$ cat config.mk
export PLATFORM = asap7
export DESIGN_NAME = display_update_ctrl
export DESIGN_NICKNAME = d
export VERILOG_FILES = /design/src/rtl/display_update_ctrl.sv
export SDC_FILE = /design/constraint.sdc
export NUM_CORES = 1
export LEC_CHECK = 0
export BUFFER_PORTS_ARGS = -buffer_cell BUFx2_ASAP7_75t_R
export CORE_MARGIN = 2
export CORE_UTILIZATION = 45
export CORNER = TC
export CTS_CLUSTER_SIZE = 20
export DETAILED_ROUTE_END_ITERATION = 8
export PLACE_DENSITY_LB_ADDON = 0.12
export SLEW_MARGIN = 40
export SYNTH_ARGS = -nofsm -noshare
export SYNTH_HDL_FRONTEND = slang
export SYNTH_SLANG_ARGS = --single-unit
$ cat constraint.sdc
# times in ps, capacitances in fF
create_clock -name clk -period 330 [get_ports clk]
set_clock_uncertainty 15 [all_clocks]
set_input_delay 66 -clock clk [delete_from_list [all_inputs] [get_ports clk]]
set_output_delay 66 -clock clk [all_outputs]
set_load 1 [all_outputs]
$ cat src/rtl/display_update_ctrl.sv
// Display-path binary-to-BCD scheduler: round-robin arbitration of two sources,
// sequential double-dabble conversion, and held digit/blank/overflow outputs.
module display_update_ctrl #(
  parameter int unsigned WIDTH  = 21,
  parameter int unsigned DIGITS = 6
) (
  input  logic                  clk,
  input  logic                  reset,
  input  logic                  req_a,
  input  logic [WIDTH-1:0]      num_a,
  input  logic                  req_b,
  input  logic [WIDTH-1:0]      num_b,
  output logic                  ack_a,
  output logic                  ack_b,
  output logic                  busy,
  output logic [4*DIGITS-1:0]   bcd_out,
  output logic [DIGITS-1:0]     blank_mask,
  output logic                  ovf,
  output logic                  bcd_valid
);

  // Scratch digit count: ceil(WIDTH * log10(2)).
  localparam int unsigned SDigits = (WIDTH * 30103 + 99999) / 100000;
  localparam int unsigned CntW    = $clog2(WIDTH + 1);
  localparam logic [CntW-1:0] LastCnt = CntW'(WIDTH - 1);
  localparam logic [DIGITS-1:0] BlankRst = {{(DIGITS-1){1'b1}}, 1'b0};

  typedef enum logic [1:0] {StIdle, StConv, StDone} state_e;

  state_e                  state_q, state_d;
  logic [CntW-1:0]         cnt_q, cnt_d;
  logic [WIDTH-1:0]        bin_q, bin_d;
  logic [4*SDigits-1:0]    sc_q, sc_d;
  logic                    ptr_q, ptr_d;
  logic                    ack_a_q, ack_a_d;
  logic                    ack_b_q, ack_b_d;
  logic                    valid_q, valid_d;
  logic [4*DIGITS-1:0]     bcd_q, bcd_d;
  logic [DIGITS-1:0]       blank_q, blank_d;
  logic                    ovf_q, ovf_d;

  logic [4*SDigits-1:0]    sc_adj;
  logic [4*SDigits-1:0]    sc_shift;
  logic [WIDTH-1:0]        bin_shift;
  logic                    ovf_c;
  logic [4*DIGITS-1:0]     bcd_c;
  logic [DIGITS-1:0]       blank_c;
  logic                    upper_zero;
  logic                    grant_b;

  // One double-dabble step: add 3 to every digit >= 5, then shift left.
  always_comb begin
    sc_adj = sc_q;
    for (int unsigned i = 0; i < SDigits; i++) begin
      if (sc_q[4*i +: 4] >= 4'd5) begin
        sc_adj[4*i +: 4] = sc_q[4*i +: 4] + 4'd3;
      end
    end
  end

  assign {sc_shift, bin_shift} = {sc_adj, bin_q} << 1;

  // Final formatting of the scratch register into displayable outputs.
  always_comb begin
    ovf_c = 1'b0;
    for (int unsigned i = DIGITS; i < SDigits; i++) begin
      if (sc_q[4*i +: 4] != 4'd0) begin
        ovf_c = 1'b1;
      end
    end
    bcd_c      = ovf_c ? {DIGITS{4'h9}} : sc_q[4*DIGITS-1:0];
    blank_c    = '0;
    upper_zero = 1'b1;
    for (int i = int'(DIGITS) - 1; i >= 1; i--) begin
      if (sc_q[4*i +: 4] != 4'd0) begin
        upper_zero = 1'b0;
      end
      blank_c[i] = upper_zero & ~ovf_c;
    end
  end

  always_comb begin
    state_d = state_q;
    cnt_d   = cnt_q;
    bin_d   = bin_q;
    sc_d    = sc_q;
    ptr_d   = ptr_q;
    ack_a_d = 1'b0;
    ack_b_d = 1'b0;
    valid_d = 1'b0;
    bcd_d   = bcd_q;
    blank_d = blank_q;
    ovf_d   = ovf_q;
    grant_b = 1'b0;
    unique case (state_q)
      StIdle: begin
        if (req_a || req_b) begin
          // ptr_q=1 means B is favoured on contention.
          grant_b = req_b & (~req_a | ptr_q);
          ack_a_d = ~grant_b;
          ack_b_d = grant_b;
          ptr_d   = ~grant_b;
          bin_d   = grant_b ? num_b : num_a;
          sc_d    = '0;
          cnt_d   = '0;
          state_d = StConv;
        end
      end
      StConv: begin
        sc_d  = sc_shift;
        bin_d = bin_shift;
        cnt_d = cnt_q + CntW'(1);
        if (cnt_q == LastCnt) begin
          state_d = StDone;
        end
      end
      StDone: begin
        bcd_d   = bcd_c;
        blank_d = blank_c;
        ovf_d   = ovf_c;
        valid_d = 1'b1;
        state_d = StIdle;
      end
      default: state_d = StIdle;
    endcase
  end

  always_ff @(posedge clk) begin
    if (reset) begin
      state_q <= StIdle;
      cnt_q   <= '0;
      bin_q   <= '0;
      sc_q    <= '0;
      ptr_q   <= 1'b0;
      ack_a_q <= 1'b0;
      ack_b_q <= 1'b0;
      valid_q <= 1'b0;
      bcd_q   <= '0;
      blank_q <= BlankRst;
      ovf_q   <= 1'b0;
    end else begin
      state_q <= state_d;
      cnt_q   <= cnt_d;
      bin_q   <= bin_d;
      sc_q    <= sc_d;
      ptr_q   <= ptr_d;
      ack_a_q <= ack_a_d;
      ack_b_q <= ack_b_d;
      valid_q <= valid_d;
      bcd_q   <= bcd_d;
      blank_q <= blank_d;
      ovf_q   <= ovf_d;
    end
  end

  // The bcd_valid cycle is already IDLE but still counts as busy.
  assign busy       = (state_q != StIdle) | valid_q;
  assign ack_a      = ack_a_q;
  assign ack_b      = ack_b_q;
  assign bcd_valid  = valid_q;
  assign bcd_out    = bcd_q;
  assign blank_mask = blank_q;
  assign ovf        = ovf_q;

endmodule

==> results of run 1 <==
[synth_stat cells (all sizes together)]
cell,n
OR2,4
OA21,9
AND5,1
XNOR2,6
OAI21,6
OA33,1
OA211,11
OR5,3
NOR2,6
OR3,5
AND4,4
DFFHQN,90
AO221,3
BUF,45
INV,75
OA31,1
TIELO,1
AND2,11
OAI22,26
NAND2,15
AOI21,6
AO21,45
AO22,22
OR4,1
AO32,25
AOI211,24
AND3,53
[layer usage]
metal,up-vias,share of wire [%]
M7,-,0
M1,1904,-
M2,2636,40
M3,247,47
M6,0,0
M5,0,5.2
M4,74,6.8
[stage by stage]
stage / power [W] / hold WS, ps
floorplan: 0.000403 / 38.7
global placement: 0.000416 / 43.2
detailed placement: 0.000417 / 42.8
CTS: 0.000595 / 10.7
global route: 0.000607 / 7.37
finish: 0.000591 / 12.0
[cell families (layout without fill, tap and decap cells)]
kind of cell,after synthesis,in the layout,share of synthesized area (%)
AO/OA/AOI/OAI,179,179,34.1
XOR/XNOR,6,6,1.45
buffers and inverters,120,187,10.6
flip-flops,90,90,39.7
other,1,1,0.0661
AND/OR/NAND/NOR,103,103,14.1
[registers in the layout (all words and copies together) (netlist names)]
signal and count:
ptr_q 1, ack_a 1, sc_q 28, bin_q 21, cnt_q 5, ack_b 1
bcd_out 24, blank_mask 5, ovf 1, bcd_valid 1, state_q 2
[where the power goes]
group          internal [W]  switching (W)  total (W)
Sequential         0.000330     0.00000692   0.000337
Clock             0.0000829       0.000105   0.000187
Combinational     0.0000313      0.0000346  0.0000659
Total              0.000445       0.000146   0.000591
[final timing paths]
path	endpoint	depth (start not counted)	startpoint
worst max-delay path	busy	4	state_q[0]$_SDFFE_PP0P_
worst min-delay path	bin_q[0]$_SDFFE_PP0P_	2	num_a[0]
worst max register to register	bcd_out[18]$_SDFFE_PP0P_	4	sc_q[24]$_SDFFE_PP0P_
worst min register to register	sc_q[0]$_SDFFE_PP0P_	1	bin_q[20]$_SDFFE_PP0P_
[cell type report]
class                   instances  area (sq um)  share of cell area, %
tie cells                       1        0.0437                 0.0590
well taps                      88          2.57                   3.46
repair buffers                 96          7.42                   10.0
inverters                      75          3.31                   4.47
multi-input cells             288          32.8                   44.3
flip-flops and latches         90          26.2                   35.4
clock inverters                 1        0.0729                 0.0984
clock buffers                  15          1.57                   2.13
[critical path, cell delays in order, from the launching register on]
cell	delay [ps]
DFFHQNx1_ASAP7_75t_R	60
BUFx3_ASAP7_75t_R	41
AND3x1_ASAP7_75t_R	33
INVx1_ASAP7_75t_R	10
BUFx2_ASAP7_75t_R	20
==> metrics.txt, run 1 <==
Total Die Area=260 sq um; total number of placement rows=44; total power divided by cell area=7970 nW/um^2; wl on M2=577 microns; number of design rule violations left after detail routing=0; detailed placement HPWL=1.04 mm; max-slew violation total from the final report=0; post-synthesis sequential element count=90; highest-count cells in the layout ignoring fill and taps=90 x DFFHQNx1_ASAP7_75t_R, 82 x BUFx2_ASAP7_75t_R, 73 x INVx1_ASAP7_75t_R; number of buffers on the longest clock path=2; maximum level of the CTS H-tree=3; post-synthesis cell area=66.2 sq um; Vias/cell=7.43; M2 track demand over resource in global routing=14.6%; post-place setup slack=47.4 ps; number of failing hold endpoints at the final stage=0; clock latency of the later-clocked register in the worst-skew pair=66 ps; share of the yosys chip area belonging to registers=39.7%; antenna cells=0; Fill cells=786; worst IR drop on VDD=2670 uV; Worst Tran Pin Value=132 ps; critical path data arrival time=231 ps; via count of the first global-routing pass=4491; routed wire length on M3=678 microns; class of the most critical hold timing path=in2reg; worst reg-to-reg setup slack=46 ps; leakage power of the design=67.0 nW; syn nets=545; total cell area at the placement stage=72.4 sq um; pin count of the biggest net entering global routing=41; number of cells after detailed placement=638; maximum clock frequency=3210 MHz; residual antenna-violating net count after detailed routing=0; cells taking the most area after synthesis=DFFHQNx1_ASAP7_75t_R 40%, AND3x1_ASAP7_75t_R 7.0%, AOI211x1_ASAP7_75t_R 6.3%, AO21x1_ASAP7_75t_R 5.9%, OAI22x1_ASAP7_75t_R 5.7%; cell chosen for the clock root=BUFx4_ASAP7_75t_R; Final Core Density=51.8%; count of boundary I/O pins=81; M3 Resource Use GR=12.9%; kind of end point of the critical path=primary output; final worst path period share=94.5%; synthesized area per cell=0.133 sq um; largest driver fanout on the critical path=21; die outline width=16.1 microns; status=finished, final reports clean; launching element type of the critical path=register; Yosys warning total=1; setup repair after global routing missed its margin=false; wire length of the first global-routing pass=2.28 mm; max-slew headroom at the worst pin=58.7%; post-CTS clock slew at the launch and capture registers of the worst setup and hold paths=25 ps; TritonCTS clock tree=done; Synth top area share=39.7%; library cells used by synthesis=35; shortest period the worst path allows=312 ps; Via Count=4861; most heavily used metal layer in global routing=M2; Post-CTS Resized=0; length of routed M4 wiring=97 microns; net total in the final layout=607; final routed wirelength across all metal layers=1.43 mm; count of buffers inserted at the top-level ports=79; drt initial violations=129; # Post-CTS Setup Buffers=0; number of cells produced by synthesis=499; count of max-cap constraint violations=0; remaining global-route overflow=0; Syn-to-layout area delta=12.0%; final weighted congestion in routability-driven placement=0.540; area inside the core boundary=143 sq um; required time of the worst setup path=249 ps; critical setup path kind=reg2out; proportion of layout cells with a drive suffix above 1=32.7%; Final Instance Count excl. Fillers=654; area leader, netlist=DFFHQNx1_ASAP7_75t_R; post-detailed-route wirelength per cell=2.19 microns; final design area excluding fillers=74.1 sq um; hold bufs inserted after CTS=0; total negative setup slack=0 ps; Die Span Y=16.1 microns; starting density of the core=46.2%; clock sink total=90; first-pass detailed-route iteration total=2; most frequent standard cell in the layout excluding fill and tap cells=DFFHQNx1_ASAP7_75t_R; TritonCTS Buffers=9; Final Setup Violations=0; M4 Track Usage GR=2.48%; overall global routing resource usage=6.64%; least setup slack across all paths after layout=18.2 ps
No activity file was read; power rests on OpenSTA's default activity.
==> run 2: changes to the inputs <==
--- a/config.mk
+++ b/config.mk
@@ -14,2 +14,3 @@
 export PLACE_DENSITY_LB_ADDON = 0.12
+export REMOVE_ABC_BUFFERS = 1
 export SLEW_MARGIN = 40
==> constraint.sdc (replaced) <==
# times in ps, capacitances in fF
create_clock -name clk -period 330 [get_ports clk]
set_clock_uncertainty 15 [all_clocks]
set_input_delay 33 -clock clk [delete_from_list [all_inputs] [get_ports clk]]
set_output_delay 33 -clock clk [all_outputs]
set_load 1 [all_outputs]
==> run 2 against run 1 <==
- clock power about the same
- critical path depth unchanged
- cell count up 5.2%
- fmax up 9.9%
- count of clock-buffer cells in the layout down 1
- largest cell class unchanged
- flip-flop and latch count unchanged
- die area unchanged
- global-route usage down 0.25 points
- register-to-register slack about the same
- hold slack worse by 9.1 ps
- wire length down 2.8%
==> metrics.txt, run 2 (same netlist as run 1, synthesis figures left out) <==
M2 track demand over resource in global routing=14.7% (+0.13 points); number of buffers on the longest clock path=2 (unchanged); overall global routing resource usage=6.38% (-0.25 points); detailed placement HPWL=997 microns (-3.9%); most heavily used metal layer in global routing=M2; Most flops, register=sc_q; proportion of layout cells with a drive suffix above 1=36.5% (+3.8 points); delay contributed by the slowest stage of the critical path=74 ps (+13 ps); largest driver fanout on the critical path=15 (-29%); Worst Tran Pin Value=137 ps (+5.44 ps); Critical Path, Cell by Cell=INVx1 > AND2x2 > AO21x1 > AOI211x1; M3 Resource Use GR=11.9% (-1.0 points); multi-input combinational cell area=32.8 sq um (unchanged); kind of cell with the highest combined delay on the critical path=compound AO/OA/AOI/OAI gates; via count of the first global-routing pass=4425 (-1.5%); cell chosen for the clock root=BUFx4_ASAP7_75t_R; maximum clock frequency=3520 MHz (+9.9%); max-slew violation total from the final report=0 (unchanged); M4 Track Usage GR=2.74% (+0.25 points); count of max-cap constraint violations=0 (unchanged); Final Setup Violations=0 (unchanged); kind of end point of the critical path=register; Sw Pwr=0.000147 W (+0.46%); shortest period the worst path allows=284 ps (-28.1 ps); Vias/cell=7.00 (-5.9%); final weighted congestion in routability-driven placement=0.534 (-1.0%); net total in the final layout=642 (+5.8%); Die Span Y=16.1 microns (unchanged); Fill cells=731 (-7.0%); max-slew headroom at the worst pin=57.0% (-1.7 points); number of design rule violations left after detail routing=0 (unchanged); wire length of the first global-routing pass=2.20 mm (-3.2%); final worst path period share=86.0% (-8.5 points); post-detailed-route wirelength per cell=2.02 microns (-7.6%); combinational power share=12.1% (+0.9 points); Via Count=4813 (-0.99%); leakage power of the design=69.1 nW (+3.2%); clock network power share=31.4% (-0.3 points); worst hold margin=2.90 ps (-9.13 ps); count of boundary I/O pins=81 (unchanged); number of failing hold endpoints at the final stage=0 (unchanged); residual antenna-violating net count after detailed routing=0 (unchanged); maximum level of the CTS H-tree=3 (unchanged); sequential group share of total power=56.5% (-0.6 points); pin count of the biggest net entering global routing=41 (unchanged); critical path data arrival time=327 ps (+96 ps); worst IR drop on VDD=2260 uV (-15%); # Post-CTS Setup Buffers=0 (unchanged); count of buffering cells on the critical path with inverters included=1 (-2); area inside the core boundary=143 sq um (unchanged); Total Die Area=260 sq um (unchanged); sw frac=24.6% (-0.12 points); Final Core Density=53.5% (+1.7 points); starting density of the core=46.2% (unchanged); master of the slowest instance on the critical path=AO21x1_ASAP7_75t_R; clock sink total=90 (unchanged); clock latency of the later-clocked register in the worst-skew pair=65 ps (about the same); die outline width=16.1 microns (unchanged); most frequent standard cell in the layout excluding fill and tap cells=BUFx2_ASAP7_75t_R; flip-flop count of the largest register after layout=28 (unchanged); cell internal pwr=0.000449 W (+1.1%); remaining global-route overflow=0 (unchanged); final routed wirelength across all metal layers=1.39 mm (-2.8%); antenna cells=0 (unchanged); post-CTS clock slew at the launch and capture registers of the worst setup and hold paths=25 ps (about the same); highest-count cells in the layout ignoring fill and taps=118 x BUFx2_ASAP7_75t_R, 90 x DFFHQNx1_ASAP7_75t_R, 73 x INVx1_ASAP7_75t_R; required time of the worst setup path=373 ps (+124 ps); setup repair after global routing missed its margin=false; drt initial violations=150 (+16%); Seq. cell area=26.2 sq um (unchanged); class of the most critical hold timing path=in2reg; total power divided by cell area=7790 nW/um^2 (-2.2%); count of buffers inserted at the top-level ports=79 (unchanged); TritonCTS Buffers=9 (unchanged); TritonCTS clock tree=done; Syn-to-layout area delta=15.6%; critical setup path kind=reg2reg; status=finished, final reports clean; launching element type of the critical path=register; first-pass detailed-route iteration total=4 (+2); total number of placement rows=44 (unchanged)
-- run 2: cell count changes in the layout (fill, tap and decap cells not counted) --
cell	delta
BUFx4f_ASAP7_75t_R	+1
BUFx3_ASAP7_75t_R	-2
BUFx2_ASAP7_75t_R	+36
BUFx6f_ASAP7_75t_R	-1
-- run 2: final cells by class --
type / count / share of cell area, %
sequential: 90 / 34.3
clock buffer: 14 / 2.02
timing repair buffer: 131 / 12.9
clock inverter: 1 / 0.0953
inverter: 75 / 4.33
multi-input combinational: 288 / 42.9
tap: 88 / 3.35
tie: 1 / 0.0572
-- run 2: worst reg2reg max path: stages, from the launching register on --
cell,delay [ps]
DFFHQNx1_ASAP7_75t_R,58
INVx1_ASAP7_75t_R,37
AND2x2_ASAP7_75t_R,56
AO21x1_ASAP7_75t_R,78
AOI211x1_ASAP7_75t_R,33
-- run 2: path summary, 6_finish.rpt --
check,start,to,slack (ps),cells after the start
worst min register to register,bin_q[20]$_SDFFE_PP0P_,sc_q[0]$_SDFFE_PP0P_,40,1
worst max-delay path,state_q[1]$_SDFFE_PP0P_,bcd_out[10]$_SDFFE_PP0P_,46,4
worst max register to register,state_q[1]$_SDFFE_PP0P_,bcd_out[10]$_SDFFE_PP0P_,46,4
worst min-delay path,num_b[17],bin_q[17]$_SDFFE_PP0P_,3,4
-- run 2: repair_timing --
action	CTS	global route
hold endpoints to repair	25	7
hold buffers	31	7
endpoints found under the setup margin	0	0
gates resized for setup	0	0
-- run 2: per-stage QoR --
| stage | TNS (ps) | total power, W | instances | setup slack (ps) | area [sq um] |
|---|---|---|---|---|---|
| 3_5_place_dp | 0 | 0.000415 | 635 | 47.7 | 72.1 |
| 3_3_place_gp | 0 | 0.000415 | 635 | 49.9 | 72.1 |
| 2_1_floorplan | -433 | 0.000392 | 454 | -33.9 | 62.4 |
| 4_1_cts | 0 | 0.000597 | 681 | 45.0 | 76.0 |
| 6_report | 0 | 0.000596 | 688 | 46.3 | 76.5 |
| 5_1_grt | 0 | 0.000612 | 688 | 34.1 | 76.5 |
-- run 2: power groups by stage --
stage          logic [W]  clock network (W)  registers [W]
6_report       0.0000721           0.000187       0.000337
5_1_grt        0.0000761           0.000199       0.000338
3_5_place_dp   0.0000641                  0       0.000351
4_1_cts        0.0000711           0.000189       0.000337
2_1_floorplan  0.0000408                  0       0.000352
3_3_place_gp   0.0000637                  0       0.000351
-- run 2: per-layer routing --
metal / wire length, microns / share of wire [%] / up-vias
M1: - / - / 1973
M2: 574 / 41 / 2537
M3: 636 / 46 / 267
M4: 150 / 11 / 36
M5: 28 / 2.0 / 0
M6: 0 / 0 / 0
M7: 0 / 0 / -
==> run 3: changes to the inputs <==
Settings changed: REMOVE_ABC_BUFFERS 1 to not set.
==> run 3 against run 2 <==
- wire length grew 4.5%
- critical path depth did not move
- register-to-register slack got worse by 13 ps
- fmax down 4.5%
- clock power barely moved
- global-route usage rose by 0.30 points
- non-clock buffer count increased by 6
- setup slack worse by 13 ps
- count of clock-buffer cells in the layout did not move
- die area unchanged
- sequential power about the same
- critical path type unchanged
- largest cell class unchanged
- largest power group unchanged
==> metrics.txt, run 3 (same netlist as run 1, synthesis figures left out) <==
status=finished, final reports clean; maximum level of the CTS H-tree=3 (unchanged); number of failing hold endpoints at the final stage=0 (unchanged); cell depth of the worst min-delay path=4 (unchanged); hold path endpoint=bin_q[5]$_SDFFE_PP0P_; post-place setup slack=42.1 ps (-5.56 ps); total power divided by cell area=7780 nW/um^2 (-0.21%); detailed placement HPWL=1.05 mm (+5.2%); clock sink total=90 (unchanged); total negative setup slack=0 ps (unchanged); count of max-cap constraint violations=0 (unchanged); cell chosen for the clock root=BUFx4_ASAP7_75t_R; launch point of the worst hold path=num_b[5]; most frequent standard cell in the layout excluding fill and tap cells=BUFx2_ASAP7_75t_R; proportion of layout cells with a drive suffix above 1=37.1% (+0.63 points); final routed wirelength across all metal layers=1.45 mm (+4.5%); kind of end point of the critical path=register; Total Die Area=260 sq um (unchanged); critical path data arrival time=332 ps (+6 ps); Syn-to-layout area delta=16.3%; count of boundary I/O pins=81 (unchanged); R2R depth=4 (unchanged); max-slew headroom at the worst pin=60.2% (+3.1 points); setup repair after global routing missed its margin=false; area inside the core boundary=143 sq um (unchanged); Die Span Y=16.1 microns (unchanged); length of routed M4 wiring=95 microns (-37%); first-pass detailed-route iteration total=4 (unchanged); number of buffers on the longest clock path=2 (unchanged); master of the slowest instance on the critical path=DFFHQNx1_ASAP7_75t_R; wl on M2=564 microns (-1.7%); final worst path period share=90.1% (+4.1 points); residual antenna-violating net count after detailed routing=0 (unchanged); worst IR drop on VDD=2240 uV (-0.85%); max-slew violation total from the final report=0 (unchanged); required time of the worst setup path=365 ps (-8 ps); Final Core Density=53.8% (+0.30 points); Vias/cell=7.16 (+2.4%); post-CTS clock slew at the launch and capture registers of the worst setup and hold paths=27 ps (about the same); TritonCTS Buffers=9 (unchanged); final weighted congestion in routability-driven placement=0.539 (+0.84%); drt initial violations=136 (-9.3%); via count of the first global-routing pass=4696 (+6.1%); largest driver fanout on the critical path=17 (+2); starting density of the core=46.2% (unchanged); leakage power of the design=69.6 nW (+0.62%); maximum clock frequency=3360 MHz (-4.5%); routed wire length on M3=708 microns (+11%); R2R Path Start=state_q[0]$_SDFFE_PP0P_; number of design rule violations left after detail routing=0 (unchanged); TritonCTS clock tree=done; total power consumption of the routed design=0.000598 W (+0.34%); pin count of the biggest net entering global routing=27 (-34%); worst hold margin=3.41 ps (+0.509 ps); Final Setup Violations=0 (unchanged); clock latency of the later-clocked register in the worst-skew pair=66 ps (about the same); end of the worst register-to-register path=bcd_out[13]$_SDFFE_PP0P_; shortest period the worst path allows=297 ps (+13.5 ps); Critical Path, Cell by Cell=BUFx3 > AND2x2 > AO21x1 > AOI211x1; post-detailed-route wirelength per cell=2.09 microns (+3.6%); antenna cells=0 (unchanged); highest-count cells in the layout ignoring fill and taps=121 x BUFx2_ASAP7_75t_R, 90 x DFFHQNx1_ASAP7_75t_R, 73 x INVx1_ASAP7_75t_R; wire length of the first global-routing pass=2.29 mm (+4.1%); remaining global-route overflow=0 (unchanged); worst reg-to-reg setup slack=33 ps (-13 ps); class of the most critical hold timing path=in2reg; net total in the final layout=648 (+0.93%); Worst Tran Pin Value=127 ps (-10.0 ps); delay contributed by the slowest stage of the critical path=73 ps (about the same); launching element type of the critical path=register; Most flops, register=sc_q; Via Count=4970 (+3.3%); overall global routing resource usage=6.68% (+0.30 points); least setup slack across all paths after layout=32.8 ps (-13.5 ps); die outline width=16.1 microns (unchanged); critical setup path kind=reg2reg; total number of placement rows=44 (unchanged); count of buffers inserted at the top-level ports=79 (unchanged); flip-flop count of the largest register after layout=28 (unchanged)
==> run 3: worst max-delay path by stage <==
stage	startpoint	endpoint	slack (ps)	depth (start not counted)
2_1_floorplan	sc_q[24]$_SDFFE_PP0P_	blank_mask[1]$_SDFFE_PP1P_	92	4
3_3_place_gp	state_q[0]$_SDFFE_PP0P_	bcd_out[18]$_SDFFE_PP0P_	48	4
3_5_place_dp	state_q[0]$_SDFFE_PP0P_	bcd_out[13]$_SDFFE_PP0P_	42	4
4_1_cts	state_q[0]$_SDFFE_PP0P_	bcd_out[13]$_SDFFE_PP0P_	35	4
5_1_grt	state_q[0]$_SDFFE_PP0P_	bcd_out[22]$_SDFFE_PP0P_	23	4
6_report	state_q[0]$_SDFFE_PP0P_	bcd_out[13]$_SDFFE_PP0P_	33	4
==> run 3: cell type report <==
type                            instances  area, sq um
Clock buffer                           14         1.55
Clock inverter                          1       0.0729
Fill cell                             754         66.1
Inverter                               75         3.31
Multi-Input combinational cell        288         32.8
Sequential cell                        90         26.2
Tap cell                               88         2.57
Tie cell                                1       0.0437
Timing Repair Buffer                  137         10.3
==> run 3: critical path, delay by kind of cell, from the launching register on <==
kind | cells | cell delay (ps)
buffers and inverters | 1 | 42
AND/OR/NAND/NOR | 1 | 46
AO/OA/AOI/OAI | 2 | 98
flip-flops | 1 | 73
==> run 3: routing by layer <==
metal | vias up | GRT usage [%] | share of wire (%)
M5 | 0 | 2.46 | 5.7
M1 | 1985 | - | -
M6 | 0 | 0 | 0
M2 | 2657 | 14.4 | 39
M7 | - | 0 | 0
M4 | 74 | 2.20 | 6.5
M3 | 254 | 13.4 | 49
==> run 3: repair_timing <==
| item | CTS | global route |
|---|---|---|
| setup buffers | 0 | 0 |
| hold buffers | 31 | 10 |
| endpoints found under the hold margin | 22 | 10 |
| gates resized for setup | 0 | 0 |
==> run 3: where the power goes <==
part / total (W) / leakage (nW) / internal, W / switching (W)
Sequential: 0.000338 / 19.8 / 0.000330 / 0.00000708
Clock: 0.000187 / 1.94 / 0.0000825 / 0.000104
Combinational: 0.0000742 / 47.8 / 0.0000378 / 0.0000363
Total: 0.000598 / 69.6 / 0.000451 / 0.000147
==> run 3: through the flow <==
stage | std cells | cell area, sq um
2_1_floorplan | 499 | 66.2
3_3_place_gp | 638 | 72.3
3_5_place_dp | 638 | 72.3
4_1_cts | 684 | 76.2
5_1_grt | 694 | 76.9
6_report | 694 | 76.9
